Note: the PDK is modified. The flow below ran on ASAP7 with modified .lib files, in which the cells' delays, pin capacitances and power were randomly rescaled. The results are therefore not those of the original ASAP7. The other PDK files (.lef, .gds, wire RC) are unchanged.

### config.mk
export PLATFORM = asap7
export DESIGN_NAME = control_pipe
export DESIGN_NICKNAME = d
export VERILOG_FILES = /design/src/rtl/control_pipe.sv
export SDC_FILE = /design/constraint.sdc
export NUM_CORES = 1
export LEC_CHECK = 0
export BC_NLDM_LIB_FILES = /design/modified/asap7sc7p5t_AO_RVT_FF_nldm_211120.lib /design/modified/asap7sc7p5t_INVBUF_RVT_FF_nldm_220122.lib /design/modified/asap7sc7p5t_OA_RVT_FF_nldm_211120.lib /design/modified/asap7sc7p5t_SIMPLE_RVT_FF_nldm_211120.lib /design/modified/asap7sc7p5t_SEQ_RVT_FF_nldm_220123.lib
export BUFFER_PORTS_ARGS = -buffer_cell BUFx2_ASAP7_75t_R
export CELL_PAD_IN_SITES_DETAIL_PLACEMENT = 0
export CELL_PAD_IN_SITES_GLOBAL_PLACEMENT = 2
export CORE_UTILIZATION = 33
export CORNER = BC
export CTS_BUF_LIST = BUFx8_ASAP7_75t_R
export DETAILED_ROUTE_END_ITERATION = 8
export PLACE_DENSITY_LB_ADDON = 0.15
export RECOVER_POWER = 25
export SLEW_MARGIN = 30
export SYNTH_ARGS = -nofsm -noshare
export SYNTH_HDL_FRONTEND = slang
export SYNTH_SLANG_ARGS = --single-unit
### constraint.sdc
# times in ps, capacitances in fF
create_clock -name clk -period 230 [get_ports clk]
set_input_delay 57.5 -clock clk [delete_from_list [all_inputs] [get_ports clk]]
set_output_delay 57.5 -clock clk [all_outputs]
set_load 2 [all_outputs]
### src/rtl/control_pipe.sv
// control_pipe: RV32I decode/control unit with a STAGES-deep registered
// pipeline, valid/ready handshaking, flush, and a saturating counter of
// retired illegal instructions.
module control_pipe #(
  parameter int AWIDTH = 32,
  parameter int STAGES = 1,
  parameter int ICNT_W = 8
) (
  input  logic              clk,
  input  logic              reset_n,
  input  logic              valid_i,
  output logic              ready_o,
  input  logic [31:0]       insn_i,
  input  logic [AWIDTH-1:0] pc_i,
  input  logic              flush_i,
  output logic              valid_o,
  input  logic              ready_i,
  output logic [AWIDTH-1:0] pc_o,
  output logic [31:0]       insn_o,
  output logic [4:0]        rd_o,
  output logic [4:0]        rs1_o,
  output logic [4:0]        rs2_o,
  output logic              pcsel_o,
  output logic              immsel_o,
  output logic              regwren_o,
  output logic              rs1sel_o,
  output logic              rs2sel_o,
  output logic              memren_o,
  output logic              memwren_o,
  output logic [1:0]        wbsel_o,
  output logic [3:0]        alusel_o,
  output logic              illegal_o,
  output logic [ICNT_W-1:0] illcnt_o
);

  if (STAGES < 1 || STAGES > 4) begin : g_bad_stages
    $fatal(1, "control_pipe: STAGES must be in 1..4");
  end

  // ALU operation codes
  localparam logic [3:0] ALU_ADD   = 4'd0;
  localparam logic [3:0] ALU_SUB   = 4'd1;
  localparam logic [3:0] ALU_SLL   = 4'd2;
  localparam logic [3:0] ALU_SLT   = 4'd3;
  localparam logic [3:0] ALU_SLTU  = 4'd4;
  localparam logic [3:0] ALU_XOR   = 4'd5;
  localparam logic [3:0] ALU_SRL   = 4'd6;
  localparam logic [3:0] ALU_SRA   = 4'd7;
  localparam logic [3:0] ALU_OR    = 4'd8;
  localparam logic [3:0] ALU_AND   = 4'd9;
  localparam logic [3:0] ALU_LUI   = 4'd10;
  localparam logic [3:0] ALU_AUIPC = 4'd11;

  localparam logic [1:0] WB_ALU = 2'b00;
  localparam logic [1:0] WB_MEM = 2'b01;
  localparam logic [1:0] WB_PC4 = 2'b10;

  localparam logic [6:0] OP_R      = 7'b0110011;
  localparam logic [6:0] OP_I      = 7'b0010011;
  localparam logic [6:0] OP_LOAD   = 7'b0000011;
  localparam logic [6:0] OP_STORE  = 7'b0100011;
  localparam logic [6:0] OP_BRANCH = 7'b1100011;
  localparam logic [6:0] OP_JAL    = 7'b1101111;
  localparam logic [6:0] OP_JALR   = 7'b1100111;
  localparam logic [6:0] OP_LUI    = 7'b0110111;
  localparam logic [6:0] OP_AUIPC  = 7'b0010111;

  typedef struct packed {
    logic [AWIDTH-1:0] pc;
    logic [31:0]       insn;
    logic              pcsel;
    logic              immsel;
    logic              regwren;
    logic              rs1sel;
    logic              rs2sel;
    logic              memren;
    logic              memwren;
    logic [1:0]        wbsel;
    logic [3:0]        alusel;
    logic              illegal;
  } ctl_t;

  ctl_t              dec;
  ctl_t              pipe_q [STAGES];
  ctl_t              out_m;
  logic [STAGES-1:0] stage_vld;
  logic [STAGES-1:0] vld_nxt;
  logic [STAGES:0]   vld_src;
  logic [STAGES-1:0] ld;
  logic [3:0]        alu_f3;

  // funct3 -> ALU op; insn[30] picks SUB/SRA, gated per opcode below
  always_comb begin
    alu_f3 = ALU_ADD;
    unique case (insn_i[14:12])
      3'b000: alu_f3 = ALU_ADD;
      3'b001: alu_f3 = ALU_SLL;
      3'b010: alu_f3 = ALU_SLT;
      3'b011: alu_f3 = ALU_SLTU;
      3'b100: alu_f3 = ALU_XOR;
      3'b101: alu_f3 = insn_i[30] ? ALU_SRA : ALU_SRL;
      3'b110: alu_f3 = ALU_OR;
      3'b111: alu_f3 = ALU_AND;
      default: alu_f3 = ALU_ADD;
    endcase
  end

  // Combinational decode of the incoming instruction word
  always_comb begin
    dec         = '0;
    dec.pc      = pc_i;
    dec.insn    = insn_i;
    dec.wbsel   = WB_ALU;
    dec.alusel  = ALU_ADD;
    case (insn_i[6:0])
      OP_R: begin
        dec.regwren = 1'b1;
        dec.alusel  = (insn_i[14:12] == 3'b000 && insn_i[30]) ? ALU_SUB : alu_f3;
      end
      OP_I: begin
        {dec.immsel, dec.regwren, dec.rs2sel} = 3'b111;
        // ADDI has no subtract form; insn[30] only matters for SRAI
        dec.alusel = alu_f3;
      end
      OP_LOAD: begin
        {dec.immsel, dec.regwren, dec.rs2sel, dec.memren} = 4'b1111;
        dec.wbsel = WB_MEM;
      end
      OP_STORE: begin
        {dec.immsel, dec.rs2sel, dec.memwren} = 3'b111;
      end
      OP_BRANCH: begin
        dec.immsel = 1'b1;
        dec.alusel = ALU_SUB;
      end
      OP_JAL: begin
        {dec.pcsel, dec.immsel, dec.regwren, dec.rs1sel, dec.rs2sel} = 5'b11111;
        dec.wbsel = WB_PC4;
      end
      OP_JALR: begin
        {dec.pcsel, dec.immsel, dec.regwren, dec.rs2sel} = 4'b1111;
        dec.wbsel = WB_PC4;
      end
      OP_LUI: begin
        {dec.immsel, dec.regwren, dec.rs1sel, dec.rs2sel} = 4'b1111;
        dec.alusel = ALU_LUI;
      end
      OP_AUIPC: begin
        {dec.immsel, dec.regwren, dec.rs1sel, dec.rs2sel} = 4'b1111;
        dec.alusel = ALU_AUIPC;
      end
      default: dec.illegal = 1'b1;
    endcase
  end

  // A stage may load when it or any stage downstream has a hole, or the
  // consumer takes the output; this collapses bubbles under a stall
  always_comb begin
    logic hole;
    hole = ready_i;
    ld   = '0;
    for (int k = STAGES - 1; k >= 0; k--) begin
      hole  = hole || !stage_vld[k];
      ld[k] = hole;
    end
  end

  assign ready_o = ld[0];
  assign vld_src = {stage_vld, valid_i};

  // Next valid bit per stage: take upstream valid on load, else hold
  always_comb begin
    vld_nxt = stage_vld;
    for (int k = 0; k < STAGES; k++)
      if (ld[k]) vld_nxt[k] = vld_src[k];
  end

  // Valid bits: reset and flush clear the whole pipe, flush beats accept
  always_ff @(posedge clk) begin
    if (!reset_n)     stage_vld <= '0;
    else if (flush_i) stage_vld <= '0;
    else              stage_vld <= vld_nxt;
  end

  // Payload registers, not reset; outputs are masked while invalid
  always_ff @(posedge clk) begin
    for (int k = 0; k < STAGES; k++)
      if (ld[k]) pipe_q[k] <= (k == 0) ? dec : pipe_q[(k == 0) ? 0 : k - 1];
  end

  assign valid_o = stage_vld[STAGES-1];
  assign out_m   = valid_o ? pipe_q[STAGES-1] : '0;

  // Saturating count of illegal instructions handed downstream
  always_ff @(posedge clk) begin
    if (!reset_n)
      illcnt_o <= '0;
    else if (valid_o && ready_i && out_m.illegal && (illcnt_o != {ICNT_W{1'b1}}))
      illcnt_o <= illcnt_o + 1'b1;
  end

  assign pc_o      = out_m.pc;
  assign insn_o    = out_m.insn;
  assign rd_o      = out_m.insn[11:7];
  assign rs1_o     = out_m.insn[19:15];
  assign rs2_o     = out_m.insn[24:20];
  assign pcsel_o   = out_m.pcsel;
  assign immsel_o  = out_m.immsel;
  assign regwren_o = out_m.regwren;
  assign rs1sel_o  = out_m.rs1sel;
  assign rs2sel_o  = out_m.rs2sel;
  assign memren_o  = out_m.memren;
  assign memwren_o = out_m.memwren;
  assign wbsel_o   = out_m.wbsel;
  assign alusel_o  = out_m.alusel;
  assign illegal_o = out_m.illegal;

endmodule

### asap7_excerpts/config.mk
# Excerpt of asap7/config.mk
# The design's config.mk overrides what is set with ?=.
export DONT_USE_CELLS          = *x1p*_ASAP7* *xp*_ASAP7*
export DONT_USE_CELLS          += SDF* ICG*
export PLACE_DENSITY ?= 0.60
export MIN_ROUTING_LAYER       ?= M2
export MIN_CLK_ROUTING_LAYER   ?= M4
export MAX_ROUTING_LAYER       ?= M7
### asap7_excerpts/tech.lef
# Excerpt of asap7/lef/asap7_tech_1x_201209.lef
LAYER M2
  TYPE ROUTING ;
  DIRECTION HORIZONTAL ;
  WIDTH 0.018 ;
  PITCH 0.045 0.036 ;
END M2
LAYER M3
  TYPE ROUTING ;
  DIRECTION VERTICAL ;
  PITCH 0.036 ;
  WIDTH 0.018 ;
END M3
LAYER M4
  TYPE ROUTING ;
  DIRECTION HORIZONTAL ;
  PITCH 0.048 ;
  WIDTH 0.024 ;
END M4
LAYER M5
  TYPE ROUTING ;
  DIRECTION VERTICAL ;
  PITCH 0.048 ;
  WIDTH 0.024 ;
END M5
LAYER M6
  TYPE ROUTING ;
  DIRECTION HORIZONTAL ;
  PITCH 0.064 ;
  WIDTH 0.032 ;
END M6
LAYER M7
  TYPE ROUTING ;
  DIRECTION VERTICAL ;
  PITCH 0.064 ;
  WIDTH 0.032 ;
  TYPE ROUTING ;
  DIRECTION VERTICAL ;
END M7
# Excerpt of asap7/lef/asap7sc7p5t_28_R_1x_220121a.lef
SITE asap7sc7p5t
  CLASS CORE ;
  SIZE 0.054 BY 0.270 ;
END asap7sc7p5t
### asap7_excerpts/setRC.tcl
# Excerpt of asap7/setRC.tcl
# kohm/um and fF/um, for estimates until the routed wires are extracted.
set_layer_rc -layer M2 -resistance 4.62311E-02 -capacitance 1.84542E-01
set_layer_rc -layer M3 -resistance 3.63251E-02 -capacitance 1.53955E-01
set_layer_rc -layer M4 -resistance 2.03083E-02 -capacitance 1.89434E-01
set_layer_rc -layer M5 -resistance 1.93005E-02 -capacitance 1.71593E-01
set_layer_rc -layer M6 -resistance 1.18619E-02 -capacitance 1.76146E-01
set_layer_rc -layer M7 -resistance 1.25311E-02 -capacitance 1.47030E-01
set_wire_rc -signal -resistance 3.23151E-02 -capacitance 1.73323E-01
set_wire_rc -clock -resistance 5.13971E-02 -capacitance 1.44549E-01
### asap7_excerpts/modified/cells.lib
/* modified .lib (not the original values) */
/* An excerpt, not the whole library; the values are the modified ones that the flow read. It holds,
   for a selection of cell families, the type with the most instances after synthesis of run 1. Some
   cells of the worst setup path after layout of run 1 are included. Some of that path's arcs have
   their delay table, with only the index points near the path's slews and loads. Where several
   tables fit an arc's edges, the slowest sets its delay; tables that set no delay on this path are
   left out. The other tables are samples, cut to their first index points. All files have the units
   and conditions of the first. Everything else is left out. */
/* /design/modified/asap7sc7p5t_AO_RVT_FF_nldm_211120.lib (modified) */
library (asap7sc7p5t_AO_RVT_FF_nldm_211120) {
  delay_model : table_lookup;
  capacitive_load_unit (1,ff);
  leakage_power_unit : "1pW";
  time_unit : "1ps";
  voltage_unit : "1V";
  input_threshold_pct_fall : 50;
  input_threshold_pct_rise : 50;
  nom_voltage : 0.77;
  output_threshold_pct_fall : 50;
  output_threshold_pct_rise : 50;
  slew_lower_threshold_pct_fall : 10;
  slew_lower_threshold_pct_rise : 10;
  slew_upper_threshold_pct_fall : 90;
  slew_upper_threshold_pct_rise : 90;
  lu_table_template (delay_template_7x7_x1) {
    variable_1 : input_net_transition;
    variable_2 : total_output_net_capacitance;
  }
  power_lut_template (power_template_7x7_x1) {
    variable_1 : input_transition_time;
    variable_2 : total_output_net_capacitance;
  }
  cell (AO21x1_ASAP7_75t_R) {
    area : 0.08748;
    leakage_power () {
      value : 50.0292;
    }
    pin (Y) {
      direction : output;
      function : "(A1 * A2) + (B)";
      max_capacitance : 46.08;
      timing () {
        related_pin : "B";
        timing_sense : positive_unate;
        timing_type : combinational;
        when : "(!A1 * A2)";
        cell_fall (delay_template_7x7_x1) {
          index_1 ("10, 20");
          index_2 ("0.72, 1.44");
          values ( \
            "12.2365, 13.8969", \
            "13.8239, 15.5007" \
          );
        }
      }
      internal_power () {
        related_pin : "B";
        when : "(!A1 * !A2)";
        rise_power (power_template_7x7_x1) {
          index_1 ("5, 10");
          index_2 ("0.72, 1.44");
          values ( \
            "0.160686, 0.168246", \
            "0.152971, 0.159191" \
          );
        }
      }
    }
    pin (A1) {
      direction : input;
      capacitance : 0.483606;
      rise_capacitance : 0.483606;
      fall_capacitance : 0.477046;
    }
    pin (A2) {
      direction : input;
      capacitance : 0.494655;
      rise_capacitance : 0.494655;
      fall_capacitance : 0.494521;
    }
    pin (B) {
      direction : input;
      capacitance : 0.494881;
      rise_capacitance : 0.488918;
      fall_capacitance : 0.494881;
    }
  }
}
/* /design/modified/asap7sc7p5t_INVBUF_RVT_FF_nldm_220122.lib (modified) */
library (asap7sc7p5t_INVBUF_RVT_FF_nldm_211120) {
  lu_table_template (delay_template_7x7_x1) {
    variable_1 : input_net_transition;
    variable_2 : total_output_net_capacitance;
  }
  cell (BUFx2_ASAP7_75t_R) {
    area : 0.0729;
    leakage_power () {
      value : 66.1037;
    }
    pin (Y) {
      direction : output;
      function : "A";
      max_capacitance : 92.16;
      timing () {
        related_pin : "A";
        timing_sense : positive_unate;
        timing_type : combinational;
        cell_fall (delay_template_7x7_x1) {
          index_1 ("5, 10");
          index_2 ("46.08, 92.16");
          values ( \
            "54.6168, 98.4787", \
            "55.9403, 99.8022" \
          );
        }
      }
    }
    pin (A) {
      direction : input;
      capacitance : 0.490486;
      rise_capacitance : 0.490486;
      fall_capacitance : 0.4902;
    }
  }
  cell (INVx1_ASAP7_75t_R) {
    area : 0.04374;
    leakage_power () {
      value : 21.5267;
    }
    pin (Y) {
      direction : output;
      function : "!A";
      max_capacitance : 46.08;
    }
    pin (A) {
      direction : input;
      capacitance : 0.758925;
      rise_capacitance : 0.758883;
      fall_capacitance : 0.758925;
    }
  }
  cell (INVx3_ASAP7_75t_R) {
    area : 0.0729;
    pin (Y) {
      direction : output;
      function : "!A";
      max_capacitance : 92.16;
      timing () {
        related_pin : "A";
        timing_sense : negative_unate;
        timing_type : combinational;
        cell_fall (delay_template_7x7_x1) {
          index_1 ("5, 10, 20");
          index_2 ("1.44, 2.88, 5.76");
          values ( \
            "4.26163, 5.56997, 8.00596", \
            "5.27385, 6.99143, 9.71886", \
            "6.54339, 8.89599, 12.495" \
          );
        }
      }
    }
    pin (A) {
      direction : input;
      capacitance : 2.17499;
      rise_capacitance : 2.17412;
      fall_capacitance : 2.17499;
    }
  }
}
/* /design/modified/asap7sc7p5t_OA_RVT_FF_nldm_211120.lib (modified) */
library (asap7sc7p5t_OA_RVT_FF_nldm_211120) {
  lu_table_template (delay_template_7x7_x1) {
    variable_1 : input_net_transition;
    variable_2 : total_output_net_capacitance;
  }
  cell (OA211x2_ASAP7_75t_R) {
    area : 0.11664;
    leakage_power () {
      value : 110.969;
    }
    pin (Y) {
      direction : output;
      function : "(A1 * B * C) + (A2 * B * C)";
      max_capacitance : 92.16;
      timing () {
        related_pin : "B";
        timing_sense : positive_unate;
        timing_type : combinational;
        when : "(A1 * A2 * C)";
        cell_fall (delay_template_7x7_x1) {
          index_1 ("160, 320");
          index_2 ("1.44, 2.88");
          values ( \
            "58.0987, 61.1394", \
            "80.1878, 83.6107" \
          );
        }
      }
    }
    pin (A1) {
      direction : input;
      capacitance : 0.546578;
      rise_capacitance : 0.542005;
      fall_capacitance : 0.546578;
    }
    pin (A2) {
      direction : input;
      capacitance : 0.576123;
      rise_capacitance : 0.575768;
      fall_capacitance : 0.576123;
    }
    pin (B) {
      direction : input;
      capacitance : 0.441387;
      rise_capacitance : 0.441387;
      fall_capacitance : 0.434594;
    }
    pin (C) {
      direction : input;
      capacitance : 0.451734;
      rise_capacitance : 0.451734;
      fall_capacitance : 0.443533;
    }
  }
}
/* /design/modified/asap7sc7p5t_SIMPLE_RVT_FF_nldm_211120.lib (modified) */
library (asap7sc7p5t_SIMPLE_RVT_FF_nldm_250407) {
  lu_table_template (delay_template_7x7) {
    variable_1 : input_net_transition;
    variable_2 : total_output_net_capacitance;
  }
  power_lut_template (power_template_7x7) {
    variable_1 : input_transition_time;
    variable_2 : total_output_net_capacitance;
  }
  cell (AND2x2_ASAP7_75t_R) {
    area : 0.08748;
    cell_leakage_power : 91.3895;
    leakage_power () {
      value : 91.3895;
    }
    pin (Y) {
      direction : output;
      function : "(A * B)";
      max_capacitance : 92.16;
      timing () {
        related_pin : "A";
        timing_sense : positive_unate;
        timing_type : combinational;
        cell_rise (delay_template_7x7) {
          index_1 ("5, 10");
          index_2 ("1.44, 2.88, 5.76");
          values ( \
            "11.288, 13.2209, 16.5551", \
            "12.0415, 13.9725, 17.3023" \
          );
        }
      }
    }
    pin (A) {
      direction : input;
      capacitance : 0.520285;
      rise_capacitance : 0.520285;
      fall_capacitance : 0.509897;
    }
    pin (B) {
      direction : input;
      capacitance : 0.53085;
      rise_capacitance : 0.530048;
      fall_capacitance : 0.53085;
    }
  }
  cell (NAND2x1_ASAP7_75t_R) {
    area : 0.08748;
    cell_leakage_power : 40.8928;
    leakage_power () {
      value : 40.8928;
    }
    pin (Y) {
      direction : output;
      function : "(!A) + (!B)";
      max_capacitance : 46.08;
      timing () {
        related_pin : "A";
        timing_sense : negative_unate;
        timing_type : combinational;
        cell_rise (delay_template_7x7) {
          index_1 ("5, 10");
          index_2 ("0.72, 1.44");
          values ( \
            "7.21209, 9.0742", \
            "8.7364, 10.6096" \
          );
        }
      }
    }
    pin (A) {
      direction : input;
      capacitance : 0.863184;
      rise_capacitance : 0.863184;
      fall_capacitance : 0.836248;
    }
    pin (B) {
      direction : input;
      capacitance : 0.86444;
      rise_capacitance : 0.863152;
      fall_capacitance : 0.86444;
    }
  }
  cell (NOR2x1_ASAP7_75t_R) {
    area : 0.08748;
    cell_leakage_power : 25.2301;
    leakage_power () {
      value : 25.2301;
    }
    pin (Y) {
      direction : output;
      function : "(!A * !B)";
      max_capacitance : 46.08;
      timing () {
        related_pin : "A";
        timing_sense : negative_unate;
        timing_type : combinational;
        cell_rise (delay_template_7x7) {
          index_1 ("20, 40, 80");
          index_2 ("0.72, 1.44, 2.88");
          values ( \
            "7.36131, 9.14835, 12.3208", \
            "8.98373, 11.1826, 14.9781", \
            "10.8715, 13.8125, 18.6382" \
          );
        }
      }
      internal_power () {
        related_pin : "B";
        rise_power (power_template_7x7) {
          index_1 ("5, 10, 20");
          index_2 ("0.72, 1.44, 2.88");
          values ( \
            "0.477877, 0.488921, 0.497803", \
            "0.465598, 0.474757, 0.486827", \
            "0.463429, 0.468076, 0.475773" \
          );
        }
      }
    }
    pin (A) {
      direction : input;
      capacitance : 0.784397;
      rise_capacitance : 0.75798;
      fall_capacitance : 0.784397;
    }
    pin (B) {
      direction : input;
      capacitance : 0.795017;
      rise_capacitance : 0.795017;
      fall_capacitance : 0.793606;
    }
  }
  cell (OR4x1_ASAP7_75t_R) {
    area : 0.10206;
    cell_leakage_power : 48.486;
    leakage_power () {
      value : 48.486;
    }
    pin (Y) {
      direction : output;
      function : "(A) + (B) + (C) + (D)";
      max_capacitance : 46.08;
      timing () {
        related_pin : "A";
        timing_sense : positive_unate;
        timing_type : combinational;
        cell_rise (delay_template_7x7) {
          index_1 ("5, 10, 20");
          index_2 ("0.72, 1.44");
          values ( \
            "10.7739, 12.9985", \
            "12.3133, 14.5406", \
            "14.4354, 16.707" \
          );
        }
      }
    }
    pin (A) {
      direction : input;
      capacitance : 0.479559;
      rise_capacitance : 0.479559;
      fall_capacitance : 0.478427;
    }
    pin (B) {
      direction : input;
      capacitance : 0.447961;
      rise_capacitance : 0.439565;
      fall_capacitance : 0.447961;
    }
    pin (C) {
      direction : input;
      capacitance : 0.447004;
      rise_capacitance : 0.437756;
      fall_capacitance : 0.447004;
    }
    pin (D) {
      direction : input;
      capacitance : 0.460223;
      rise_capacitance : 0.450169;
      fall_capacitance : 0.460223;
    }
  }
}
/* /design/modified/asap7sc7p5t_SEQ_RVT_FF_nldm_220123.lib (modified) */
library (asap7sc7p5t_SEQ_RVT_FF_nldm_220123) {
  lu_table_template (delay_template_7x7) {
    variable_1 : input_net_transition;
    variable_2 : total_output_net_capacitance;
  }
  power_lut_template (passive_power_template_7x1) {
    variable_1 : input_transition_time;
  }
  cell (DFFHQNx1_ASAP7_75t_R) {
    area : 0.2916;
    leakage_power () {
      value : 81.3769;
    }
    pin (QN) {
      direction : output;
      function : "IQN";
      max_capacitance : 46.08;
    }
    pin (CLK) {
      direction : input;
      capacitance : 0.433268;
      rise_capacitance : 0.429483;
      fall_capacitance : 0.433268;
      internal_power () {
        when : "(!D * !QN)";
        fall_power (passive_power_template_7x1) {
          index_1 ("5, 10");
          values ( \
            "0.956219, 0.9485" \
          );
        }
      }
    }
    pin (D) {
      direction : input;
      capacitance : 0.51572;
      rise_capacitance : 0.51572;
      fall_capacitance : 0.513982;
    }
    ff (IQN,IQNN) {
      clocked_on : "CLK";
      next_state : "!D";
    }
  }
  cell (DFFHQNx2_ASAP7_75t_R) {
    area : 0.30618;
    pin (QN) {
      direction : output;
      function : "IQN";
      max_capacitance : 92.16;
      timing () {
        related_pin : "CLK";
        timing_sense : non_unate;
        timing_type : rising_edge;
        cell_fall (delay_template_7x7) {
          index_1 ("5, 10");
          index_2 ("1.44, 2.88, 5.76");
          values ( \
            "35.5184, 39.155, 44.9596", \
            "36.8939, 40.5282, 46.3345" \
          );
        }
      }
    }
    pin (CLK) {
      direction : input;
      capacitance : 0.433226;
      rise_capacitance : 0.429454;
      fall_capacitance : 0.433226;
    }
    pin (D) {
      direction : input;
      capacitance : 0.515889;
      rise_capacitance : 0.515889;
      fall_capacitance : 0.514129;
    }
    ff (IQN,IQNN) {
      clocked_on : "CLK";
      next_state : "!D";
    }
  }
}
# results with the modified .lib
# Yosys cells after proc, flatten, opt, wreduce, memory -nomap -nowiden
# Memory sizes are Yosys's and may differ from the RTL's.
# Cells that the tools add are included.
# op_classes
n_addsub,1
bitwise,1
n_mux,16
n_eq_ne,17
reduce_logical,14
# op_table
operator,n
$mux W78,1
$pmux W4 S8,1
$eq A7 B6 Y1 const B,3
$eq A7 B7 Y1 const B,3
$pmux W4 S5,1
$eq A7 B5 Y1 const B,2
$reduce_or A7 Y1,2
$eq A3 B3 Y1 const B,4
$mux W1,11
$reduce_or A9 Y1,1
$add A8 B1 Y8 const B,1
$ne A8 B8 Y1 const B,1
$reduce_or A8 Y1,1
$eq A7 B2 Y1 const B,1
$eq A3 B2 Y1 const B,2
$logic_and A1 B1 Y1,4
$mux W4,1
$pmux W2 S2,1
$reduce_or A2 Y1,2
$eq A3 B1 Y1 const B,1
$logic_not A3 Y1,1
$reduce_or A3 Y1,1
$logic_not A1 Y1,1
$logic_or A1 B1 Y1,1
$not A1 Y1,1
# word_totals
inputBits,69
register_bits,9
ramBits,78
elab_cells,52
memories,1
out_inout_bits,103
# mem_list
memory,words,word_bits,rd,rd_ports_with_merged_regs,write_ports,line_no,rtl
pipe_q,1,78,1,0,1,84,ctl_t pipe_q [STAGES];

# Logic depth before layout (Yosys ltp)
# Gate-level depths: netlist of run 1.
# logic_depth
ltp_word,4
depth_mapped,7
ltp_nobuf,4

# Least setup slack after synthesis of run 1
# OpenSTA, ideal clock, no wires.
# synth_timing
path_type,input to output
startpoint,in ready_i
endpoint,out ready_o
path_slack_ps,49.8
path_stages,4
required_time_ps,172.5
path_buffers,2
arrival_ps,122.7
cell_sequence,NOR2x1 -> INVx1 -> BUFx2 -> BUFx2
# synth_via
elab_chain_cells,1
# synth_lines
item,line_no,rtl
start: declaration,17,"input logic ready_i,"
$logic_or A1 B1 Y1,163,hole = hole || !stage_vld[k];
end: declaration,12,"output logic ready_o,"
# Every way passes these cells.

# Final worst setup path of run 1
# layout_timing
startpoint,reg stage_vld (netlist: valid_o)
endpoint,mem pipe_q[0][3] (netlist bit)
# layout_via
elab_chain_cells,4
# layout_lines
item,line_no,rtl
start: declaration,86,logic [STAGES-1:0] stage_vld;
start signal: assignment,182,else stage_vld <= vld_nxt;
$logic_not A1 Y1,163,
$logic_or A1 B1 Y1,163,
$mux W1 (2 in a row),188,if (ld[k]) pipe_q[k] <= (k == 0) ? dec : pipe_q[(k == 0) ? 0 : k - 1];
end: declaration,84,
# Every way passes these cells.

# Use of the excerpt's cells after synthesis of run 1
# synth_cells_by_type
cell_type,n,total_area_um2
NOR2x1,146,12.772
DFFHQNx1,87,25.369
AO21x1,78,6.823
BUFx2,44,3.208
INVx1,27,1.181
NAND2x1,9,0.787
AND2x2,8,0.700
OR4x1,5,0.510
OA211x2,4,0.467
other types (19),45,5.293
all cells,453,57.110

# Cell delays on the worst setup path of the routed design of run 1
# Extracted parasitics: loads include the wires, and delays are computed at the effective capacitance, not at the whole load.
# layout_launch
path_type,register to register
launch_clock_arrival_ps,31.6
# layout_path_arcs
cell_type,pins,edges,wire_delay_in_ps,input_transition_ps,load_cap_fF,arc_delay_ps
DFFHQNx2,CLK -> QN,rise -> fall,0.0,9.6,3.57,41.7
NOR2x1,A -> Y,fall -> rise,0.5,20.7,2.79,12.1
INVx3,A -> Y,rise -> fall,0.3,16.1,1.56,6.2
BUFx2,A -> Y,fall -> fall,0.1,7.2,71.34,70.9
OA211x2,B -> Y,fall -> fall,5.3,165.7,0.56,57.0
AO21x1,B -> Y,fall -> fall,0.0,12.1,0.56,12.2
# layout_capture
arrival_ps,237.9
required_time_ps,257.4
path_slack_ps,19.5

# results with the modified .lib
==> metrics.txt, run 1 <==
Final min period=210 ps; buffer type at the clock tree root=BUFx8; Post-CTS Resized=0; area share of the largest cell type after synthesis=44.4%; DR DRC count=0; DR vias=4187; Slew Limit Headroom=37.9%; Slew @ Worst Pin=199 ps; Critical Path End Type=flip-flop; commonest cells in the netlist=146 x NOR2x1, 87 x DFFHQNx1, 78 x AO21x1, 44 x BUFx2, 27 x INVx1; Post-Place Cells=681; Synth Cell Area=57.1 sq um; DRT iter0 DRCs=81; CP Data Arrival Time=238 ps; total CTS buffers=9; GRT Util Overall=6.61%; endpoints failing hold=0; largest net degree at the start of global routing=93; # Post-CTS Setup Buffers=0; Final Cycle Share=91.5%; average size of a mapped cell=0.126 sq um; Chip Height=15.2 um; final worst slack=19.5 ps; Clock Latency Late Sink=32 ps; CTS H-tree depth=3; xor and xnor fraction of the mapped netlist area=0%; max frequency=4750 MHz; final non-filler cell total=697; Core Box Area=170 sq um; Finished Core Util=42.3%; CTS clk-pin slew, worst paths=10 ps; Place WS=49.8 ps; simple logic cell fraction of the synthesized area=29.7%; largest family of logic cells by synthesized area=simple AND/OR/NAND/NOR gates; post-synthesis instance total=453; Critical Path Start Type=flip-flop; Distinct cells, synth=28; worst hold path depth=1; RSZ-0062 raised after global routing=false; routed length per instance=1.79 um; Power Density=20200 nW/um^2; Final Routed Wirelength=1250 um; top post-synthesis cells by area=DFFHQNx1 44%, NOR2x1 22%, AO21x1 12%, BUFx2 5.6%, INVx1 2.1%; Diodes inserted=0; hold crit path type=flip-flop to flip-flop; skew final=1.43 ps; initial core utilization=33.6%; crit path kind=flip-flop to flip-flop; register area share after synthesis=44.4%; adder-cell area share of the yosys netlist=0%; count leader, synth=NOR2x1; R2R depth=5; Congestion Overflow GR=0; P&R area growth vs syn=26.0%; Crit path largest cell delay=71 ps; length of the first detailed-routing pass in iterations=3; largest area contributor in the netlist=DFFHQNx1; Syn Nets=522; critical path cell sequence=NOR2x1, INVx3, BUFx2, OA211x2, AO21x1; Post-DRT Antenna Nets=0; Total Die Area=230 sq um; Max clock buf depth=2; clock sinks=87; CP max FO=92; Final nets=665; die width=15.2 um; share of layout cells above drive strength 1=35.9%; run status=completed; first-pass GRT wire length=1950 um; I/O pins=172; post-synthesis sequential element count=87; MaxCap Viol Count=0; Via density=6.01; CTS Hold Buffers Added=0; Ys Warns=1; Compound-Gate Fraction of Synth Area=18.0%; # rows=48; Leakage=26.0 nW; setup TNS=0 ps; ys async rst share=0%; final setup fails=0; Slew Viols, Final=0; Main synth FF type=DFFHQNx1; detailed placer's ending HPWL=939 um; peak supply drop=4.86 mV; Final Wtd Congestion=0.532; Crit-path slowest cell=BUFx2; CTS tree=built; vias in the first global route=4111; Worst Path Required=257 ps; # port buffers=171
## worst max-delay path, delay by kind of cell, from the launching register on
kind | cells | cell delay [ps]
buffers and inverters | 2 | 77
flip-flops | 1 | 42
AND/OR/NAND/NOR | 1 | 12
AO/OA/AOI/OAI | 2 | 69
## flip-flops by register name, indices dropped and copies added, names as in the netlist
register  cells
pipe_q       78
illcnt_o      8
valid_o       1
## logic make-up after synthesis
group,count (synthesis)
compound gates,104
buf+inv,72
flops,87
simple gates,190
## cells in the final DEF (no fill, tap or decap), types with 2 or more instances in the layout
| master | count |
|---|---|
| AND2x2 | 8 |
| AND3x1 | 5 |
| AND4x1 | 4 |
| AND5x1 | 2 |
| AO21x1 | 78 |
| AO32x1 | 2 |
| AOI21x1 | 5 |
| AOI22x1 | 2 |
| BUFx2 | 175 |
| BUFx3 | 2 |
| BUFx8 | 13 |
| DFFHQNx1 | 86 |
| INVx1 | 27 |
| INVx3 | 2 |
| NAND2x1 | 9 |
| NOR2x1 | 146 |
| OA211x2 | 4 |
| OA21x2 | 3 |
| OA31x2 | 2 |
| OAI21x1 | 3 |
| OAI22x1 | 2 |
| OR2x2 | 3 |
| OR3x1 | 5 |
| OR4x1 | 5 |
## per-stage QoR
stage / cell area [sq um] / total power [mW] / hold WS (ps)
6_report: 72.0 / 1.46 / 30.1
5_1_grt: 72.0 / 1.49 / 31.2
4_1_cts: 72.1 / 1.47 / 29.6
3_5_place_dp: 69.6 / 0.976 / 28.9
3_3_place_gp: 69.6 / 0.975 / 29.1
2_1_floorplan: 57.1 / 0.919 / 27.7
## final cells by class
type,instances,area [sq um]
multi-input cells,294,27.2
fillers,938,98.1
clock buffers,13,2.27
well taps,96,2.80
clock inverters,3,0.175
repair buffers,177,12.9
flip-flops and latches,87,25.4
inverters,27,1.21
## per-layer routing
layer,global-route usage (%),wire length (um),vias up
M1,-,-,1739
M2,14.1,503,2108
M3,11.5,518,234
M4,3.36,126,106
M5,3.90,100,0
M6,0,0,0
M7,0,0,-
## path summary, 6_finish.rpt
path / from / end / slack [ps]
setup / recovery: valid_o / pipe_q[0][3] / 20
hold / removal: pipe_q[0][12] / pipe_q[0][12] / 30
setup reg to reg: valid_o / pipe_q[0][3] / 20
hold reg to reg: pipe_q[0][12] / pipe_q[0][12] / 30
## where the power goes
group | internal, mW | total [mW] | switching [mW]
Clock | 0.323 | 0.500 | 0.176
Sequential | 0.783 | 0.805 | 0.0226
Combinational | 0.0887 | 0.153 | 0.0639
No activity file was read; power rests on OpenSTA's default activity.
==> run 2: changes to the inputs <==
--- a/config.mk
+++ b/config.mk
@@ -9,7 +9,7 @@
 export BUFFER_PORTS_ARGS = -buffer_cell BUFx2_ASAP7_75t_R
 export CELL_PAD_IN_SITES_DETAIL_PLACEMENT = 0
 export CELL_PAD_IN_SITES_GLOBAL_PLACEMENT = 2
-export CORE_UTILIZATION = 33
+export CORE_UTILIZATION = 30
 export CORNER = BC
 export CTS_BUF_LIST = BUFx8_ASAP7_75t_R
 export DETAILED_ROUTE_END_ITERATION = 8
==> constraint.sdc (replaced) <==
# times in ps, capacitances in fF
create_clock -name clk -period 230 [get_ports clk]
set_input_delay 57.5 -clock clk [delete_from_list [all_inputs] [get_ports clk]]
set_output_delay 57.5 -clock clk [all_outputs]
set_load 10 [all_outputs]
# results with the modified .lib
==> run 2 against run 1 <==
  * Sequential cell count did not move
  * Worst hold slack worse by 1.1 ps
  * Clock power decreased by 4.2%
  * Register-to-register slack worse by 3 ps
  * Non-clock buffer count increased by 1
  * Via count shrank 0.74%
  * Routed wire length grew 2.6%
  * Global-route usage shrank 0.23 points
  * Critical path type is now flip-flop to output port
  * Highest routed layer unchanged
==> metrics.txt, run 2 (same netlist as run 1, synthesis figures left out) <==
max reg flops=78 (unchanged); Post-CTS Resized=0 (unchanged); total CTS buffers=9 (unchanged); Total Die Area=250 sq um (+8.7%); Most flops, register=pipe_q; final setup fails=0 (unchanged); setup TNS=0 ps (unchanged); final non-filler cell total=702 (+0.72%); Congestion Overflow GR=0 (unchanged); # port buffers=171 (unchanged); hold crit path type=flip-flop to flip-flop; final worst slack=10.7 ps (-8.86 ps); Crit path largest cell delay=55 ps (-16 ps); clock sinks=87 (unchanged); CTS H-tree depth=3 (unchanged); length of the first detailed-routing pass in iterations=4 (+1); buffer type at the clock tree root=BUFx8; Slew Limit Headroom=44.6% (+6.6 points); Place WS=34.5 ps (-15.3 ps); P&R area growth vs syn=26.3%; Max clock buf depth=2 (unchanged); Final nets=666 (+0.15%); endpoints failing hold=0 (unchanged); MaxCap Viol Count=0 (unchanged); Clock Latency Late Sink=32 ps (about the same); largest net degree at the start of global routing=74 (-20%); max frequency=4560 MHz (-4.0%); Finished Core Util=38.8% (-3.5 points); RSZ-0062 raised after global routing=false; Post-Place Cells=686 (+0.73%); share of layout cells above drive strength 1=35.9% (-0.060 points); vias in the first global route=4342 (+5.6%); Slew Viols, Final=0 (unchanged); GRT Util Overall=6.38% (-0.23 points); detailed placer's ending HPWL=972 um (+3.5%); Chip Height=15.8 um (+4.2%); Crit-path slowest cell=DFFHQNx2; critical path cell sequence=BUFx6f, NOR2x1, BUFx2; DRT iter0 DRCs=97 (+20%); Worst Path Required=173 ps (-85 ps); Diodes inserted=0 (unchanged); DR vias=4156 (-0.74%); Final Routed Wirelength=1280 um (+2.6%); CTS Hold Buffers Added=0 (unchanged); crit path kind=flip-flop to output port; switch share=21.3% (+3.2 points); most frequent cells in the layout=174 x BUFx2, 146 x NOR2x1, 86 x DFFHQNx1, 78 x AO21x1, 28 x INVx1; Leakage=26.1 nW (+0.41%); first-pass GRT wire length=2020 um (+3.7%); Switch Pwr=317 uW (+21%); Design Area, Final=72.1 sq um (+0.20%); critical path's top delay family=flip-flops; I/O pins=172 (unchanged); Critical Path Start Type=flip-flop; Critical Path End Type=output port; die width=15.8 um (+4.2%); Via density=5.92 (-1.4%); routed length per instance=1.82 um (+1.9%); peak supply drop=5.03 mV (+3.6%); run status=completed; sequential power share=54.0% (-1.2 points); initial core utilization=30.7% (-2.9 points); Clock Power Share=32.1% (-2.2 points); placed cell areas=69.9 sq um (+0.38%); skew final=1.38 ps (-0.0486 ps); Post-DRT Antenna Nets=0 (unchanged); CTS tree=built; Final min period=219 ps (+8.86 ps); Core Box Area=186 sq um (+9.3%); DR DRC count=0 (unchanged); Int Power=1.17 mW (-1.7%); CP Data Arrival Time=162 ps (-76 ps); CP bufs+invs=2 (unchanged); CTS clk-pin slew, worst paths=10 ps (about the same); CP max FO=35 (-62%); # rows=50 (+4.2%); Final Cycle Share=95.4% (+3.9 points); logic gate share of total power=13.9% (+3.4 points); # Post-CTS Setup Buffers=0 (unchanged); Power Density=20700 nW/um^2 (+2.1%); Slew @ Worst Pin=177 ps (-21.2 ps); Final Wtd Congestion=0.537 (+0.88%); commonest non-fill, non-tap cell in the layout=BUFx2
## run 2: changes by cell type in the layout (fill, tap and decap cells not counted)
| cell | previous run | this run |
|---|---|---|
| BUFx8 | 13 | 12 |
| INVx1 | 27 | 28 |
| BUFx2 | 175 | 174 |
| BUFx6f | 0 | 1 |
| BUFx3 | 2 | 3 |
## run 2: layout make-up
| type | instances | area [sq um] |
|---|---|---|
| clock buffers | 12 | 2.10 |
| multi-input cells | 294 | 27.2 |
| clock inverters | 4 | 0.219 |
| fillers | 992 | 114 |
| well taps | 100 | 2.92 |
| inverters | 27 | 1.21 |
| flip-flops and latches | 87 | 25.4 |
| repair buffers | 178 | 13.1 |
## run 2: metal layers
layer  vias to the layer above  global-route usage [%]  routed length, um
M1                        1741                       -                  -
M2                        2078                    13.5                511
M3                         240                    11.2                525
M4                          97                    3.56                146
M5                           0                    3.50                 98
M6                           0                       0                  0
M7                           -                       0                  0
## run 2: path summary, 6_finish.rpt
kind	from	end	slack [ps]	cells past startpoint
min reg2reg	pipe_q[0][12]	pipe_q[0][12]	29	1
max	valid_o	pc_o[10]	11	3
max reg2reg	valid_o	pipe_q[0][3]	16	5
min	pipe_q[0][12]	pipe_q[0][12]	29	1
## run 2: power by group through the flow
| stage | clock network (mW) | logic, mW | registers [mW] |
|---|---|---|---|
| floorplan | 0 | 0.152 | 0.820 |
| global placement | 0 | 0.206 | 0.823 |
| detailed placement | 0 | 0.207 | 0.824 |
| CTS | 0.490 | 0.207 | 0.806 |
| global route | 0.507 | 0.215 | 0.807 |
| finish | 0.479 | 0.207 | 0.806 |
## run 2: through the flow
step           hold WS [ps]  power [mW]
6_report               29.0        1.49
5_1_grt                30.3        1.53
4_1_cts                29.1        1.50
3_5_place_dp           28.8        1.03
3_3_place_gp           28.7        1.03
2_1_floorplan          27.7       0.972
==> run 3: changes to the inputs <==
--- a/config.mk
+++ b/config.mk
@@ -9,12 +9,14 @@
 export BUFFER_PORTS_ARGS = -buffer_cell BUFx2_ASAP7_75t_R
 export CELL_PAD_IN_SITES_DETAIL_PLACEMENT = 0
 export CELL_PAD_IN_SITES_GLOBAL_PLACEMENT = 2
+export CORE_MARGIN = 1.2
 export CORE_UTILIZATION = 30
 export CORNER = BC
 export CTS_BUF_LIST = BUFx8_ASAP7_75t_R
 export DETAILED_ROUTE_END_ITERATION = 8
 export PLACE_DENSITY_LB_ADDON = 0.15
 export RECOVER_POWER = 25
+export SKIP_LAST_GASP = 1
 export SLEW_MARGIN = 30
 export SYNTH_ARGS = -nofsm -noshare
 export SYNTH_HDL_FRONTEND = slang
==> constraint.sdc (replaced) <==
# times in ps, capacitances in fF
create_clock -name clk -period 279 [get_ports clk]
set_input_delay 69.75 -clock clk [delete_from_list [all_inputs] [get_ports clk]]
set_output_delay 69.75 -clock clk [all_outputs]
set_load 10 [all_outputs]
# results with the modified .lib
==> run 3 against run 2 <==
  * Global-route usage shrank 0.32 points
  * Clock power shrank 24%
  * Core utilization shrank 0.099 points
  * Clock skew grew 0.24 ps
  * Via count shrank 0.82%
  * Worst setup slack gained 11 ps
  * Worst hold slack gained 0.79 ps
  * Sequential cell count is the same
  * Total power shrank 20%
==> metrics.txt, run 3 (same netlist as run 1, synthesis figures left out) <==
run status=completed; fillcell total=998 (+0.60%); Total Die Area=262 sq um (+5.1%); total CTS buffers=9 (unchanged); Design Area, Final=71.7 sq um (-0.65%); Final Routed Wirelength=1320 um (+2.7%); skew final=1.63 ps (+0.243 ps); largest net degree at the start of global routing=81 (+9.5%); Hold Path Origin=pipe_q[0][12]; CTS tree=built; Critical Path End Type=output port; final setup fails=0 (unchanged); Worst Path Required=209 ps (+37 ps); DR DRC count=0 (unchanged); Total Power=1.20 mW (-20%); clock sinks=87 (unchanged); peak supply drop=3.45 mV (-31%); worst hold path depth=1 (unchanged); Core Box Area=185 sq um (-0.39%); CP Data Arrival Time=187 ps (+25 ps); Via density=5.90 (-0.39%); endpoints failing hold=0 (unchanged); CTS clk-pin slew, worst paths=10 ps (about the same); Clock Latency Late Sink=32 ps (about the same); share of layout cells above drive strength 1=35.9% (about the same); Diodes inserted=0 (unchanged); Chip Height=16.2 um (+2.5%); hold crit path type=flip-flop to flip-flop; MaxCap Viol Count=0 (unchanged); R2R Path Start=valid_o; CTS H-tree depth=3 (unchanged); Final min period=257 ps; Most flops, register=pipe_q; Post-Place Cells=683 (-0.44%); Max clock buf depth=2 (unchanged); Critical Path Start Type=flip-flop; critical path cell sequence=BUFx6f, NOR2x1, BUFx2; R2R depth=5 (unchanged); Final Cycle Share=92.1%; Slew Viols, Final=0 (unchanged); DR vias=4122 (-0.82%); length of the first detailed-routing pass in iterations=4 (unchanged); initial core utilization=30.8% (+0.12 points); CP max FO=80 (+130%); P&R area growth vs syn=25.5%; vias in the first global route=4096 (-5.7%); Post-DRT Antenna Nets=0 (unchanged); setup TNS=0 ps (unchanged); detailed placer's ending HPWL=978 um (+0.70%); routed length per instance=1.88 um (+3.2%); CTS Hold Buffers Added=0 (unchanged); Crit path largest cell delay=38 ps (-17 ps); commonest non-fill, non-tap cell in the layout=BUFx2; crit path kind=flip-flop to output port; # port buffers=171 (unchanged); Final Wtd Congestion=0.515 (-4.1%); max reg flops=78 (unchanged); first-pass GRT wire length=2010 um (-0.30%); most frequent cells in the layout=174 x BUFx2, 146 x NOR2x1, 86 x DFFHQNx1, 78 x AO21x1, 26 x INVx1; Slew Limit Headroom=48.8% (+4.2 points); max frequency=3890 MHz; buffer type at the clock tree root=BUFx8; # rows=50 (unchanged); Power Density=16700 nW/um^2 (-19%); worst reg-to-reg setup slack=70 ps (+53 ps); placed cell areas=69.6 sq um (-0.38%); Leakage=25.7 nW (-1.7%); Post-CTS Resized=0 (unchanged); Reg-to-Reg End=pipe_q[0][0]; DRT iter0 DRCs=74 (-24%); Hold Path End=pipe_q[0][12]; I/O pins=172 (unchanged); Congestion Overflow GR=0 (unchanged); RSZ-0062 raised after global routing=false; Slew @ Worst Pin=164 ps (-13.5 ps); CP bufs+invs=2 (unchanged); die width=16.2 um (+2.5%); GRT Util Overall=6.06% (-0.32 points); critical path's top delay family=buffers and inverters; # Post-CTS Setup Buffers=0 (unchanged); Final nets=663 (-0.45%); Crit-path slowest cell=DFFHQNx2; final non-filler cell total=699 (-0.43%)
==> run 3: layout make-up <==
type / instances / area [sq um] / share of cell area (%)
clock buffers: 10 / 1.75 / 2.44
flip-flops and latches: 87 / 25.4 / 35.4
repair buffers: 175 / 12.8 / 17.9
clock inverters: 6 / 0.365 / 0.509
multi-input cells: 294 / 27.2 / 38.0
well taps: 100 / 2.92 / 4.07
inverters: 27 / 1.21 / 1.69
==> run 3: through the flow <==
stage / worst slack [ps] / util (%) / hold WS, ps
CTS: 45.8 / 38.8 / 30.0
finish: 22.1 / 38.7 / 29.8
global route: 12.1 / 38.7 / 31.5
global placement: 56.5 / 37.6 / 29.0
detailed placement: 55.5 / 37.6 / 29.7
floorplan: 65.5 / - / 27.7
==> run 3: where the power goes <==
part | total, mW | internal [mW] | switching, mW | leakage, nW
sequential | 0.663 | 0.644 | 0.0183 | 7.28
clock | 0.364 | 0.211 | 0.153 | 1.30
combinational | 0.170 | 0.0735 | 0.0962 | 17.1
total | 1.20 | 0.929 | 0.267 | 25.7
==> run 3: layer usage <==
layer / vias to the layer above / routed length, um / GRT usage [%] / part of all wire [%]
M1: 1735 / - / - / -
M2: 2031 / 542 / 13.0 / 41
M3: 240 / 529 / 10.2 / 40
M4: 114 / 147 / 3.45 / 11
M5: 2 / 97 / 3.45 / 7.4
M6: 0 / 0 / 0 / 0
M7: - / 0 / 0 / 0
==> run 3: worst max path at each step <==
stage	from	end	slack, ps	cells past startpoint
floorplan	ready_i	ready_o	66	4
global placement	ready_i	ready_o	56	4
detailed placement	ready_i	ready_o	56	4
CTS	valid_o	valid_o	46	3
global route	valid_o	illegal_o	12	3
finish	valid_o	illegal_o	22	3
